The PDK used here is IHP SG13G2 with a modified .lib file: the timing, capacitance and power values were changed, while the .lef, .gds and wire RC files are unchanged. All results below are for the modified .lib, and differ from what the original PDK gives.

`config.mk`:
```
export PLATFORM = ihp-sg13g2
export DESIGN_NAME = control
export DESIGN_NICKNAME = d
export VERILOG_FILES = /design/src/rtl/control_pkg.sv /design/src/rtl/control_counter.sv /design/src/rtl/control.sv
export SDC_FILE = /design/constraint.sdc
export NUM_CORES = 1
export LEC_CHECK = 0
export ABC_AREA = 1
export BUFFER_PORTS_ARGS = -buffer_cell sg13g2_buf_2
export CELL_PAD_IN_SITES_DETAIL_PLACEMENT = 0
export CELL_PAD_IN_SITES_GLOBAL_PLACEMENT = 1
export CORE_AREA = 20 20 83 86
export DETAILED_ROUTE_END_ITERATION = 10
export DIE_AREA = 0 0 103 106
export GPL_ROUTABILITY_DRIVEN = 0
export LIB_FILES = /design/modified/sg13g2_stdcell_typ_1p20V_25C.lib
export PLACE_DENSITY_LB_ADDON = 0.05
export SYNTH_ARGS = -nofsm -noshare
export SYNTH_HDL_FRONTEND = slang
export SYNTH_HIERARCHICAL = 1
export SYNTH_SLANG_ARGS = --single-unit
```
`constraint.sdc`:
```
create_clock -name clk -period 2.58 [get_ports clk]
set_clock_uncertainty 0.15 [all_clocks]
set_input_delay 0.129 -clock clk [delete_from_list [all_inputs] [get_ports clk]]
set_output_delay 0.129 -clock clk [all_outputs]
set_load 0.005 [all_outputs]
```
`src/rtl/control_pkg.sv`:
```
// Shared types and defaults for the interval-timing controller.
// Imported by the counter and the top-level FSM.
package control_pkg;

    localparam int unsigned TERM_COUNT_DEF = 8;

    typedef enum logic [1:0] {
        IDLE  = 2'd0,
        COUNT = 2'd1,
        DONE  = 2'd2
    } state_e;

    // Counter width able to hold 0..term
    function automatic int unsigned cnt_width(input int unsigned term);
        return (term < 1) ? 1 : $clog2(term + 1);
    endfunction

endpackage

```
`src/rtl/control_counter.sv`:
```
// Interval counter: clears to zero, advances when enabled,
// and flags the last count of the interval (TERM_COUNT-1).
module control_counter
    import control_pkg::*;
#(
    parameter int unsigned TERM_COUNT = TERM_COUNT_DEF,
    localparam int unsigned CNT_WIDTH = cnt_width(TERM_COUNT)
) (
    input  logic clk,
    input  logic rst,
    input  logic clear_i,
    input  logic enable_i,
    output logic terminal_o
);

    localparam logic [CNT_WIDTH-1:0] LAST = CNT_WIDTH'(TERM_COUNT - 1);

    logic [CNT_WIDTH-1:0] cnt_q;
    logic [CNT_WIDTH-1:0] cnt_d;

    always_comb begin
        cnt_d = cnt_q;
        if (clear_i) begin
            cnt_d = '0;
        end else if (enable_i && (cnt_q != LAST)) begin
            cnt_d = cnt_q + CNT_WIDTH'(1);
        end
    end

    always_ff @(posedge clk or posedge rst) begin
        if (rst) begin
            cnt_q <= '0;
        end else begin
            cnt_q <= cnt_d;
        end
    end

    assign terminal_o = (cnt_q == LAST);

endmodule

```
`src/rtl/control.sv`:
```
// Sequencing controller: times TERM_COUNT sampled-high cycles of
// `counting`, then emits a one-cycle registered `ready` pulse.
module control
    import control_pkg::*;
#(
    parameter int unsigned TERM_COUNT = TERM_COUNT_DEF
) (
    input  logic clk,
    input  logic rst,
    input  logic counting,
    output logic ready
);

    state_e state_q;
    state_e state_d;
    logic   ready_q;
    logic   ready_d;
    logic   cnt_clear;
    logic   cnt_enable;
    logic   cnt_terminal;

    control_counter #(
        .TERM_COUNT (TERM_COUNT)
    ) u_counter (
        .clk        (clk),
        .rst        (rst),
        .clear_i    (cnt_clear),
        .enable_i   (cnt_enable),
        .terminal_o (cnt_terminal)
    );

    always_comb begin
        state_d    = state_q;
        ready_d    = 1'b0;
        cnt_clear  = 1'b0;
        cnt_enable = 1'b0;
        case (state_q)
            IDLE: begin
                cnt_clear = 1'b1;
                if (counting) begin
                    state_d = COUNT;
                end
            end
            COUNT: begin
                // counting low pauses the interval; cnt is held
                if (counting) begin
                    if (cnt_terminal) begin
                        cnt_clear = 1'b1;
                        ready_d   = 1'b1;
                        state_d   = DONE;
                    end else begin
                        cnt_enable = 1'b1;
                    end
                end
            end
            DONE: begin
                cnt_clear = 1'b1;
                state_d   = IDLE;
            end
            default: begin
                cnt_clear = 1'b1;
                state_d   = IDLE;
            end
        endcase
    end

    always_ff @(posedge clk or posedge rst) begin
        if (rst) begin
            state_q <= IDLE;
            ready_q <= 1'b0;
        end else begin
            state_q <= state_d;
            ready_q <= ready_d;
        end
    end

    assign ready = ready_q;

endmodule

```
`ihp-sg13g2_excerpts/config.mk`:
```
# Some lines of ihp-sg13g2/config.mk
# The design's config.mk overrides what is set with ?=.
export DONT_USE_CELLS += \
sg13g2_lgcp_1 \
sg13g2_sighold \
sg13g2_slgcp_1 \
sg13g2_dfrbp_2
export CORE_MARGIN ?= 17.5
export PLACE_DENSITY ?= 0.65
export MIN_ROUTING_LAYER    ?= Metal2
export MAX_ROUTING_LAYER    ?= Metal5
```
`ihp-sg13g2_excerpts/tech.lef`:
```
# Some lines of ihp-sg13g2/lef/sg13g2_tech.lef
LAYER Metal2
  TYPE ROUTING ;
  DIRECTION VERTICAL ;
  PITCH 0.48 ;
  WIDTH 0.20 ;
END Metal2
LAYER Metal3
  TYPE ROUTING ;
  DIRECTION HORIZONTAL ;
  PITCH 0.42 ;
  WIDTH 0.20 ;
END Metal3
LAYER Metal4
  TYPE ROUTING ;
  DIRECTION VERTICAL ;
  PITCH 0.48 ;
  WIDTH 0.20 ;
END Metal4
LAYER Metal5
  TYPE ROUTING ;
  DIRECTION HORIZONTAL ;
  PITCH 0.42 ;
  WIDTH 0.20 ;
END Metal5
# Some lines of ihp-sg13g2/lef/sg13g2_stdcell.lef
SITE CoreSite
  CLASS CORE ;
  SIZE 0.48 BY 3.78 ;
END CoreSite
```
`ihp-sg13g2_excerpts/setRC.tcl`:
```
# Some lines of ihp-sg13g2/setRC.tcl
# kohm/um and pF/um, for estimates until the routed wires are extracted.
set_layer_rc -layer Metal2 -resistance 2.53519E-03 -capacitance 1.69121E-04
set_layer_rc -layer Metal3 -resistance 1.54329E-03 -capacitance 1.82832E-04
set_layer_rc -layer Metal4 -resistance 6.31424E-04 -capacitance 1.66454E-04
set_layer_rc -layer Metal5 -resistance 6.84051E-04 -capacitance 8.57431E-05
set_wire_rc -signal -resistance 2.07259E-03 -capacitance 1.73072E-04
set_wire_rc -clock -resistance 2.48603E-03 -capacitance 1.44812E-04
```
`ihp-sg13g2_excerpts/modified/cells.lib`:
```
/* Modified .lib (not the original IHP SG13G2 values) */
/* An excerpt, not the whole library; the values are the modified ones that the flow read. Cells:
   for some kinds of gate, the type with the most total area after synthesis (run 1). Some cells of
   the worst setup path after layout (run 1) are included. Delay tables are given for some arcs of
   that path, cut to the rows and columns near its slews and loads. The other tables are samples,
   cut to their first index points. Everything else is left out. */
/* /design/modified/sg13g2_stdcell_typ_1p20V_25C.lib (modified) */
library (sg13g2_stdcell_typ_1p20V_25C) {
  delay_model : table_lookup;
  capacitive_load_unit (1,pf);
  leakage_power_unit : "1pW";
  time_unit : "1ns";
  voltage_unit : "1V";
  nom_voltage : 1.2;
  power_lut_template (POWER_7x7ds1) {
    variable_1 : input_transition_time;
    variable_2 : total_output_net_capacitance;
  }
  lu_table_template (TIMING_DELAY_7x7ds1) {
    variable_1 : input_net_transition;
    variable_2 : total_output_net_capacitance;
  }
  power_lut_template (passive_POWER_7x1ds1) {
    variable_1 : input_transition_time;
  }
  cell (sg13g2_and3_1) {
    area : 12.7008;
    cell_leakage_power : 112.93;
    pin (X) {
      direction : "output";
      function : "(A*B*C)";
      max_capacitance : 0.3;
      timing () {
        related_pin : "A";
        timing_sense : positive_unate;
        timing_type : combinational;
        cell_rise (TIMING_DELAY_7x7ds1) {
          index_1 ("0.0186, 0.0966");
          index_2 ("0.001, 0.0234, 0.039");
          values ( \
            "0.0746173, 0.137372, 0.173861", \
            "0.101011, 0.164189, 0.200917" \
          );
        }
      }
    }
    pin (A) {
      direction : "input";
      capacitance : 0.00256108;
    }
    pin (B) {
      direction : "input";
      capacitance : 0.00253955;
    }
    pin (C) {
      direction : "input";
      capacitance : 0.0025477;
    }
  }
  cell (sg13g2_buf_2) {
    area : 9.072;
    pin (X) {
      direction : "output";
      function : "A";
      max_capacitance : 0.6;
      timing () {
        related_pin : "A";
        timing_sense : positive_unate;
        timing_type : combinational;
        cell_rise (TIMING_DELAY_7x7ds1) {
          index_1 ("0.0186, 0.0966");
          index_2 ("0.001, 0.0468");
          values ( \
            "0.056629, 0.127464", \
            "0.0944435, 0.16637" \
          );
        }
      }
    }
    pin (A) {
      direction : "input";
      capacitance : 0.00379793;
    }
  }
  cell (sg13g2_dfrbpq_1) {
    area : 48.9888;
    cell_leakage_power : 342.046;
    pin (Q) {
      direction : "output";
      function : "IQ";
      max_capacitance : 0.3;
      timing () {
        related_pin : "CLK";
        timing_sense : non_unate;
        timing_type : rising_edge;
        cell_rise (TIMING_DELAY_7x7ds1) {
          index_1 ("0.0186, 0.0966");
          index_2 ("0.001, 0.0234");
          values ( \
            "0.190701, 0.270298", \
            "0.236537, 0.316836" \
          );
        }
      }
    }
    pin (CLK) {
      direction : "input";
      capacitance : 0.00310204;
      internal_power () {
        rise_power (passive_POWER_7x1ds1) {
          index_1 ("0.0186, 0.0966");
          values ( \
            "0.00850604, 0.00820859" \
          );
        }
      }
    }
    pin (D) {
      direction : "input";
      capacitance : 0.00158997;
    }
    pin (RESET_B) {
      direction : "input";
      capacitance : 0.00569706;
    }
    ff (IQ,IQN) {
      clear : "RESET_B'";
      clocked_on : "CLK";
      next_state : "D";
    }
  }
  cell (sg13g2_inv_1) {
    area : 5.4432;
    cell_leakage_power : 51.6626;
    pin (Y) {
      direction : "output";
      function : "!(A)";
      max_capacitance : 0.3;
      timing () {
        related_pin : "A";
        timing_sense : negative_unate;
        timing_type : combinational;
        cell_fall (TIMING_DELAY_7x7ds1) {
          index_1 ("0.0186, 0.0966, 0.174");
          index_2 ("0.001, 0.0234");
          values ( \
            "0.0137198, 0.0497823", \
            "0.0273821, 0.0813165", \
            "0.0347807, 0.104808" \
          );
        }
      }
      internal_power () {
        related_pin : "A";
        rise_power (POWER_7x7ds1) {
          index_1 ("0.0186, 0.0966, 0.174");
          index_2 ("0.001, 0.0234");
          values ( \
            "0.00101731, 0.0013082", \
            "0.00101701, 0.00114627", \
            "0.00113994, 0.00110895" \
          );
        }
      }
    }
    pin (A) {
      direction : "input";
      capacitance : 0.00286745;
    }
  }
  cell (sg13g2_nand2_2) {
    area : 10.8864;
    cell_leakage_power : 208.774;
    pin (Y) {
      direction : "output";
      function : "!(A*B)";
      max_capacitance : 0.6;
    }
    pin (A) {
      direction : "input";
      capacitance : 0.00693361;
    }
    pin (B) {
      direction : "input";
      capacitance : 0.00708428;
    }
  }
  cell (sg13g2_nand4_1) {
    area : 10.8864;
    pin (Y) {
      direction : "output";
      function : "!(A*B*C*D)";
      max_capacitance : 0.3;
      timing () {
        related_pin : "D";
        timing_sense : negative_unate;
        timing_type : combinational;
        cell_fall (TIMING_DELAY_7x7ds1) {
          index_1 ("0.0186, 0.0966, 0.174");
          index_2 ("0.001, 0.0234, 0.039");
          values ( \
            "0.0613877, 0.193059, 0.283745", \
            "0.0805076, 0.214589, 0.305542", \
            "0.09361, 0.231943, 0.323294" \
          );
        }
      }
    }
    pin (A) {
      direction : "input";
      capacitance : 0.00356008;
    }
    pin (B) {
      direction : "input";
      capacitance : 0.00373282;
    }
    pin (C) {
      direction : "input";
      capacitance : 0.00375605;
    }
    pin (D) {
      direction : "input";
      capacitance : 0.00371918;
    }
  }
  cell (sg13g2_nor2_1) {
    area : 7.2576;
    cell_leakage_power : 106.142;
    pin (Y) {
      direction : "output";
      function : "!(A+B)";
      max_capacitance : 0.3;
      internal_power () {
        related_pin : "B";
        rise_power (POWER_7x7ds1) {
          index_1 ("0.0186, 0.0966, 0.174");
          index_2 ("0.001, 0.0234, 0.039");
          values ( \
            "0.00171762, 0.00203889, 0.00204082", \
            "0.00165348, 0.00184412, 0.00187143", \
            "0.00177197, 0.00182711, 0.00184175" \
          );
        }
      }
    }
    pin (A) {
      direction : "input";
      capacitance : 0.00325353;
    }
    pin (B) {
      direction : "input";
      capacitance : 0.00312339;
    }
  }
  cell (sg13g2_nor3_2) {
    area : 16.3296;
    pin (Y) {
      direction : "output";
      function : "!(A+B+C)";
      max_capacitance : 0.6;
      timing () {
        related_pin : "B";
        timing_sense : negative_unate;
        timing_type : combinational;
        cell_rise (TIMING_DELAY_7x7ds1) {
          index_1 ("0.0186, 0.0966, 0.174");
          index_2 ("0.001, 0.0468, 0.078");
          values ( \
            "0.0459352, 0.19127, 0.288718", \
            "0.063363, 0.211926, 0.309759", \
            "0.0737015, 0.230519, 0.328538" \
          );
        }
      }
    }
    pin (A) {
      direction : "input";
      capacitance : 0.00616287;
    }
    pin (B) {
      direction : "input";
      capacitance : 0.00615443;
    }
    pin (C) {
      direction : "input";
      capacitance : 0.00596188;
    }
  }
  cell (sg13g2_o21ai_1) {
    area : 9.072;
    cell_leakage_power : 119.042;
    pin (Y) {
      direction : "output";
      function : "!((A1+A2)*B1)";
      max_capacitance : 0.3;
      timing () {
        related_pin : "A2";
        timing_sense : negative_unate;
        timing_type : combinational;
        cell_rise (TIMING_DELAY_7x7ds1) {
          index_1 ("0.0966, 0.174");
          index_2 ("0.001, 0.0234");
          values ( \
            "0.065923, 0.188994", \
            "0.0814065, 0.215096" \
          );
        }
      }
    }
    pin (A1) {
      direction : "input";
      capacitance : 0.00367499;
    }
    pin (A2) {
      direction : "input";
      capacitance : 0.00364125;
    }
    pin (B1) {
      direction : "input";
      capacitance : 0.0034985;
    }
  }
}
```
# results with the modified .lib
# Use of the excerpt's cells after synthesis (run 1)
[synth_cell_usage]
columns = ["cell", "n", "area_um2"]
rows = [
  ["dfrbpq_1", 7, 342.9],
  ["nor2_1", 8, 58.1],
  ["inv_1", 10, 54.4],
  ["nand2_2", 5, 54.4],
  ["nor3_2", 2, 32.7],
  ["and3_1", 1, 12.7],
  ["nand4_1", 1, 10.9],
  ["o21ai_1", 1, 9.1],
  ["other types (6)", 11, 103.4],
  ["all cells", 46, 678.6],
]

# Cell delays on the worst setup path of the routed design (run 1)
# Loads are pin plus wire capacitance. Wire resistance can move a delay away from a plain table lookup.
[layout_path_start]
path_type = "input-to-reg"
input_arrival_ns = 0.1290
[layout_path_arcs]
columns = ["cell", "arc", "edges", "input_wire_delay_ns", "input_transition_ns", "load_pF", "arc_delay_ns", "out_arrival_ns"]
rows = [
  ["dlygate4sd3_1", "A to X", "rise to rise", 0.0000, 0.0001, 0.0047, 0.3517, 0.4807],
  ["buf_2", "A to X", "rise to rise", 0.0000, 0.0408, 0.0208, 0.0980, 0.5787],
  ["inv_1", "A to Y", "rise to fall", 0.0003, 0.0531, 0.0066, 0.0308, 0.6098],
  ["nor3_2", "B to Y", "fall to rise", 0.0000, 0.0221, 0.0139, 0.0875, 0.6974],
  ["nand4_1", "D to Y", "rise to fall", 0.0001, 0.0860, 0.0099, 0.1310, 0.8285],
  ["o21ai_1", "A2 to Y", "fall to rise", 0.0001, 0.1105, 0.0063, 0.0985, 0.9271],
  ["nor2_1", "A to Y", "rise to fall", 0.0001, 0.0800, 0.0019, 0.0344, 0.9616],
]
[layout_capture]
t_arrival_ns = 0.9616
t_required_ns = 2.4562
slack_ns = 1.4946

# results with the modified .lib
==> results.ini, run 1 <==
[die]
pin_count=4
die_area_mm2=0.01092
die_y_um=106
num_rows=16
core_area_mm2=0.003774
tap_cells=0
start_util_pct=17.98
die_w_um=103

[power_and_ir_drop]
powerDensity_mw_per_mm2=378.1
p_leak_nw=204.6
peakVddDrop_v=0.001620
total_power_mw=0.2861

[worst_setup_path]
cp_max_fo=3
path_class=primary input to flop
critical_path.cell_chain=dlygate4sd3_1, buf_2, inv_1, nor3_2, nand4_1, o21ai_1, nor2_1
required_ns=2.46
r2r_setup_slack_ns=1.54
cp_top_family=buffers and inverters
crit_arrival_ns=0.96
crit_buf_inv=3
slowest_delay_ns=0.35
reg2reg_depth=7
crit_path_start_kind=primary input
crit_slowest_cell=dlygate4sd3_1
worst-path-stages=7
endpoint_kind=flop

[global_routing]
grt_max_degree=7
antenna_found_initial=0
grt_pass1_wl_mm=1.771
grt_use_total_pct=1.686
grt_pass1_vias=302
grt_overflow_total=0

[synthesis]
syn_area_per_cell_um2=14.75
synth_area_um2=678.6
yosysUniqueCellTypes=14
ys_warn_count=4
syn-num-nets=49
yosys-top-cells-area=dfrbpq_1 (51%), nor2_1 (8.6%), inv_1 (8.0%)
synth-seq-cells=7
ys_seq_area_share_pct=50.53
synthCells=46
synth_top_area_share_pct=50.53
synth_area_leader_cell=dfrbpq_1

[outcome]
run_status=completed

[detailed_routing]
dr.pass1.iters=1
wl_metal2_um=695
drtIter0Drc=0
wl_per_cell_um=20.61
vias=286
final_antenna_net_count=0
viasPerCell=5.296
wl_metal3_um=418
drc_errors=0
routed-wl-metal4_um=0
routed_wirelength_mm=1.113

[cells_and_area]
diodes=0
multi_input_area_um2=274.0
drive_gt1_share_pct=31.48
fin_cells=54
seq_area_um2=342.9
final_cell_mix=inv_1 (10), nor2_1 (8), dfrbpq_1 (7), buf_2 (6), nand2_2 (5)
area.growth.synth_to_final_pct=11.50
n_fill_cell=275
layout_commonest_cell=inv_1
nNetsFinal=58

[timing]
final-hold-violation-count=0
worst_pin_slew_ns=0.1750
max_slew_margin_pct=93.02
fin_tns_setup_ns=0
rsz0062_at_grt=no
drv_fanout=0
setup-violations-final=0
fmax_mhz=921.3
post-route-min-period_ns=1.085
slew_viol_final=0
timing.hold.ws_ns=0.07620
period_share_pct=42.07

[clock_tree]
clkLatencyLatePin_ns=0.16
clock_path_buffers=2
cts_tree=built
cts_buffers=3
cts_root_buffer=buf_2
cts_resized=0
cts.clk_slew.worst_paths_ns=0.05
numClockSinks=7
htreeDepth=1

[placed_design]
dpl.hpwl_um=924.4
dp.cells=49
io_buffers=3

[job]
cap_violations=0

[hold_path]
hp-class=primary input to async pin

stage by stage:
step                cell area [um^2]  worst slack [ns]  utilization [%]
floorplan                      678.6             1.642                -
global placement               705.8             1.556            18.70
detailed placement             705.8             1.550            18.70
CTS                            756.6             1.485            20.05
global route                   756.6             1.443            20.05
finish                         756.6             1.495            20.05
cell usage after synthesis:
| cell | n |
|---|---|
| inv_1 | 10 |
| nor2_1 | 8 |
| dfrbpq_1 | 7 |
| nand2_2 | 5 |
| nor3_1 | 4 |
| nand2_1 | 2 |
| nor2b_2 | 2 |
| nor3_2 | 2 |
| and3_1 | 1 |
| inv_2 | 1 |
| nand4_1 | 1 |
| nor2_2 | 1 |
| nor2b_1 | 1 |
| o21ai_1 | 1 |
power by group:
| part | switching (mW) | total, mW | internal (mW) |
|---|---|---|---|
| Clock | 0.0276 | 0.0480 | 0.0202 |
| Combinational | 0.0496 | 0.0773 | 0.0277 |
| Sequential | 0.0185 | 0.161 | 0.142 |
| Total | 0.0957 | 0.286 | 0.190 |
final cells by class:
cell class / instances / share of cell area (%)
clock buffer: 4 / 4.556
inverter: 11 / 8.153
multi-input combinational: 28 / 36.21
sequential: 7 / 45.32
timing repair buffer: 4 / 5.755
logic make-up (layout without fill, tap and decap cells):
logic type	Yosys count	in the layout	share of synthesized area, %
simple gates	27	27	39.04
compound gates	1	1	1.337
flops	7	7	50.53
buf+inv	11	19	9.091
layer usage:
layer   GRT usage [%]  part of all wire, %
Metal2          4.782                   62
Metal3          2.337                   38
Metal4              0                    0
Metal5              0                    0
sequential cells by signal (all words and copies together) (netlist names):
register         flops
state_q              2
ready                1
u_counter/cnt_q      4
final timing paths:
kind                                 endpoint                from
min in group clk           u_counter/cnt_q[2]  u_counter/cnt_q[2]
setup / recovery           u_counter/cnt_q[2]            counting
max in group asynchronous  u_counter/cnt_q[2]                 rst
setup reg to reg           u_counter/cnt_q[2]  u_counter/cnt_q[0]
hold / removal                          ready                 rst
hold reg to reg            u_counter/cnt_q[2]  u_counter/cnt_q[2]
what timing repair did:
action / in CTS / in global routing
endpoints found under the setup margin: 0 / 0
endpoints found under the hold margin: 3 / 0
setup buffers: 0 / 0
hold buffers: 1 / 0
Power figures use the tool's default switching activity.
==> run 2, diff against run 1 <==
- clock period: 2.58 -> 1.1 ns (I/O delays scaled with it)
# results with the modified .lib
==> run 2 against run 1 <==
Sequential cell count is the same. Global-route usage is the same. Clock-buffer cell count is the same. Via count grew 3.5%. Critical path type unchanged. Critical endpoint unchanged. Largest power group unchanged.
==> results.ini, run 2 (synthesis results as in run 1) <==
[clock_tree]
htreeDepth=1
clkLatencyLatePin_ns=0.16
cts_buffers=3
cts.clk_slew.worst_paths_ns=0.05
numClockSinks=7
cts_root_buffer=buf_2
clock_path_buffers=2
cts_tree=built
cts_resized=0

[timing]
setup_ws_ns=0.09312
fin_tns_setup_ns=0
max_slew_margin_pct=95.33
rsz0062_at_grt=no
final-hold-violation-count=0
setup-violations-final=0
post-route-min-period_ns=1.007
worst_pin_slew_ns=0.1171
period_share_pct=91.53
slew_viol_final=0
drv_fanout=0
fmax_mhz=993.2

[power_and_ir_drop]
p_clk_share_pct=16.4
peakVddDrop_v=0.004127
p_leak_nw=203.7
intPower_mw=0.4529
total_power_mw=0.6841
switchingPower_mw=0.2310
pwr-share-seq_pct=54.5
combPwrFrac_pct=29.1
powerDensity_mw_per_mm2=866.8
switching_share_pct=33.77

[die]
die_w_um=103
die_area_mm2=0.01092
core_area_mm2=0.003774
num_rows=16
die_y_um=106
tap_cells=0
pin_count=4
start_util_pct=17.98

[detailed_routing]
wl_metal3_um=438
drc_errors=0
dr.pass1.iters=4
routed_wirelength_mm=1.100
wl_per_cell_um=19.30
vias=296
final_antenna_net_count=0
wl_metal2_um=658
drtIter0Drc=8
viasPerCell=5.193
topRoutingLayerUsed=Metal4
routed-wl-metal4_um=2

[cells_and_area]
final_cell_mix=inv_1 (10), nor2_1 (8), buf_2 (7), dfrbpq_1 (7), nand2_2 (5)
n_fill_cell=273
nNetsFinal=61
layout_commonest_cell=inv_1
diodes=0
finalInstanceArea_um2=789.3
largest_reg_flops=4
drive_gt1_share_pct=31.58
largest-register=u_counter/cnt_q
area.growth.synth_to_final_pct=16.31

[worst_setup_path]
cp_max_fo=3
path_class=primary input to flop
crit_arrival_ns=0.89
critical_path.cell_chain=dlygate4sd3_1, buf_2, inv_1, nor3_2, nand4_1, o21ai_1, nor2_1
slowest_delay_ns=0.35
endpoint_kind=flop
regToRegStartpoint=u_counter/cnt_q[1]
r2r_end=u_counter/cnt_q[1]
crit_slowest_cell=dlygate4sd3_1
reg2reg_depth=7
required_ns=0.98
crit_path_start_kind=primary input
critPathLaunch=counting
crit_end=u_counter/cnt_q[2]
r2r_setup_slack_ns=0.10

[global_routing]
antenna_found_initial=0
grt_max_degree=7
grt_pass1_wl_mm=1.742
grt_pass1_vias=288
grt_use_total_pct=1.686
grt_overflow_total=0

[hold_path]
min_path_cells=2
hp-class=flop to flop

[placed_design]
place_ws_ns=0.09170
postPlaceCellArea_um2=713.1
io_buffers=3
dpl.hpwl_um=929.9

[outcome]
run_status=completed

[job]
cap_violations=0

## run 2: power by group through the flow
stage	Sequential [mW]	Clock [mW]	Combinational [mW]
floorplan	0.373	0	0.145
global placement	0.376	0	0.202
detailed placement	0.379	0	0.193
CTS	0.373	0.115	0.198
global route	0.379	0.132	0.226
finish	0.373	0.112	0.199
## run 2: metal layers
metal | GRT usage, % | up-vias
Metal1 | - | 165
Metal2 | 4.506 | 129
Metal3 | 2.535 | 2
Metal4 | 0 | 0
Metal5 | 0 | -
## run 2: repair_timing
| action | in CTS | in global routing |
|---|---|---|
| setup buffers | 0 | 1 |
| hold buffers | 1 | 1 |
| endpoints found under the setup margin | 0 | 1 |
| hold endpoints to repair | 4 | 3 |
## run 2: final cells by class
cell class                 instances  area (um^2)  share of cell area (%)
inverter                          11        61.69                   7.816
sequential                         7        342.9                   43.45
clock buffer                       4        34.47                   4.368
multi-input combinational         28        274.0                   34.71
timing repair buffer               7        76.20                   9.655
## run 2: critical path: cells and delay by family
family	cells	cell delay, ns
buf+inv	3	0.48
simple gates	3	0.26
compound gates	1	0.09
## run 2: worst min-delay path by stage
stage / from / endpoint / slack [ns]
floorplan: counting / ready / -0.004
global placement: counting / state_q[1] / 0.1
detailed placement: counting / state_q[1] / 0.1
CTS: rst / state_q[1] / 0.007
global route: u_counter/cnt_q[2] / u_counter/cnt_q[2] / 0.22
finish: state_q[0] / state_q[1] / 0.21
## run 2: metrics by stage
step	cells	hold slack (ns)	utilization, %
6_report	57	0.2105	20.91
5_1_grt	57	0.2203	20.91
4_1_cts	55	0.006845	20.24
3_5_place_dp	50	0.09575	18.89
3_3_place_gp	50	0.09659	18.89
2_1_floorplan	46	-0.003875	-
==> run 3, diff against run 2 <==
- SETUP_SLACK_MARGIN: not set -> 0.3
# results with the modified .lib
==> run 3 against run 2 <==
Non-clock buffer count rose by 7. Setup slack improved by 0.062 ns. Clock-buffer cell count did not move. Register-to-register slack improved by 0.06 ns. Global-route usage rose by 0.22 points. Maximum frequency rose by 6.6%. Hold slack got worse by 0.18 ns. Cell area rose by 8.5%. Critical path type is now flop to flop. Largest power group unchanged.
==> results.ini, run 3 (synthesis results as in run 1) <==
[clock_tree]
numClockSinks=7
cts_tree=built
cts.clk_slew.worst_paths_ns=0.06
clkLatencyLatePin_ns=0.16
cts_root_buffer=buf_2
htreeDepth=1
cts_buffers=3
clock_path_buffers=2

[detailed_routing]
viasPerCell=5.188
vias=332
wl_per_cell_um=20.44
dr.pass1.iters=2
final_antenna_net_count=0
drtIter0Drc=8
routed_wirelength_mm=1.308
drc_errors=0

[timing]
period_share_pct=85.85
slew_viol_final=0
drv_fanout=0
max_slew_margin_pct=95.24
setup_ws_ns=0.1556
fmax_mhz=1059
post-route-min-period_ns=0.9444
worst_pin_slew_ns=0.1194
setup-violations-final=0
rsz0062_at_grt=yes
timing.hold.ws_ns=0.02841
fin_tns_setup_ns=0
final-hold-violation-count=0

[worst_setup_path]
cp_max_fo=4
critical_path.cell_chain=nand2_2, nor3_2, buf_2, nor2b_2, nor2b_2, nor2_1, nor2b_1
slowest_delay_ns=0.25
crit_path_frequent_cell=nor2b_2
crit_arrival_ns=0.82
endpoint_kind=flop
path_class=flop to flop
crit_slowest_cell=dfrbpq_2
crit_path_start_kind=flop
required_ns=0.98

[cells_and_area]
multi_input_area_um2=277.6
area.growth.synth_to_final_pct=26.20
seq_area_um2=353.8
final_cell_mix=inv_1 (9), buf_1 (9), nor2_1 (7), buf_2 (7), dfrbpq_2 (6)
largest-register=u_counter/cnt_q
largest_reg_flops=4
final_util_pct=22.69
diodes=0
drive_gt1_share_pct=40.63
nNetsFinal=68
n_fill_cell=277

[power_and_ir_drop]
p_leak_nw=197.6
powerDensity_mw_per_mm2=867.1
total_power_mw=0.7425
peakVddDrop_v=0.003853

[placed_design]
dpl.hpwl_um=902.9
place_ws_ns=0.07035
io_buffers=3

[die]
core_area_mm2=0.003774
die_y_um=106
num_rows=16
die_w_um=103
pin_count=4
tap_cells=0
die_area_mm2=0.01092
start_util_pct=17.98

[global_routing]
grt_overflow_total=0
grt_pass1_wl_mm=2.138
grt_max_degree=5
grt_pass1_vias=365
antenna_found_initial=0
grt_use_total_pct=1.907

[hold_path]
hp-class=primary input to flop

[job]
cap_violations=0

[outcome]
run_status=completed

[run 3: cell count changes in the layout (fill, tap and decap cells not counted), sizes merged]
cell | before | now
buf | 9 | 16
[run 3: worst max-delay path: cells and delay by family, from the launching register on]
family | cells | cell delay (ns)
buffers and inverters | 1 | 0.14
flip-flops | 1 | 0.25
AND/OR/NAND/NOR | 6 | 0.27
[run 3: stage by stage]
step,std cells,area (um^2)
after detailed placement,49,711.2
after global routing,64,856.4
final,64,856.4
after CTS,63,845.5
after global placement,49,711.2
after floorplan,46,684.0
[run 3: final timing paths]
| kind | from | end | slack [ns] | cells after the start |
|---|---|---|---|---|
| worst max-delay path | u_counter/cnt_q[0] | u_counter/cnt_q[1] | 0.16 | 7 |
| worst min-delay path | counting | u_counter/cnt_q[0] | 0.03 | 6 |
| worst max register to register | u_counter/cnt_q[0] | u_counter/cnt_q[1] | 0.16 | 7 |
| worst min register to register | state_q[0] | ready | 0.18 | 2 |
| max in group asynchronous | rst | u_counter/cnt_q[0] | 0.35 | 3 |
| min in group asynchronous | rst | ready | 0.38 | 3 |
[run 3: what timing repair did]
item	4_1_cts	5_1_grt
gates resized for setup	4	1
hold buffers	2	0
endpoints found under the hold margin	7	0
pin swaps	4	2
setup buffers	8	1
endpoints found under the setup margin	7	7
cloned	0	0
[run 3: final cells by class]
type / count / share of cell area (%)
inverter: 11 / 7.415
timing repair buffer: 14 / 14.83
sequential: 7 / 41.31
multi-input combinational: 28 / 32.42
clock buffer: 4 / 4.025
[run 3: routing by layer]
| metal | routed length (um) | up-vias | GRT usage, % |
|---|---|---|---|
| Metal1 | - | 180 | - |
| Metal2 | 768 | 150 | 5.195 |
| Metal3 | 537 | 2 | 2.798 |
| Metal4 | 2 | 0 | 0 |
| Metal5 | 0 | - | 0 |
[run 3: report_power, final]
part           internal [mW]  switching, mW  total (mW)
combinational         0.0901          0.162       0.252
clock                 0.0476         0.0717       0.119
sequential             0.342         0.0286       0.371
total                  0.480          0.262       0.743
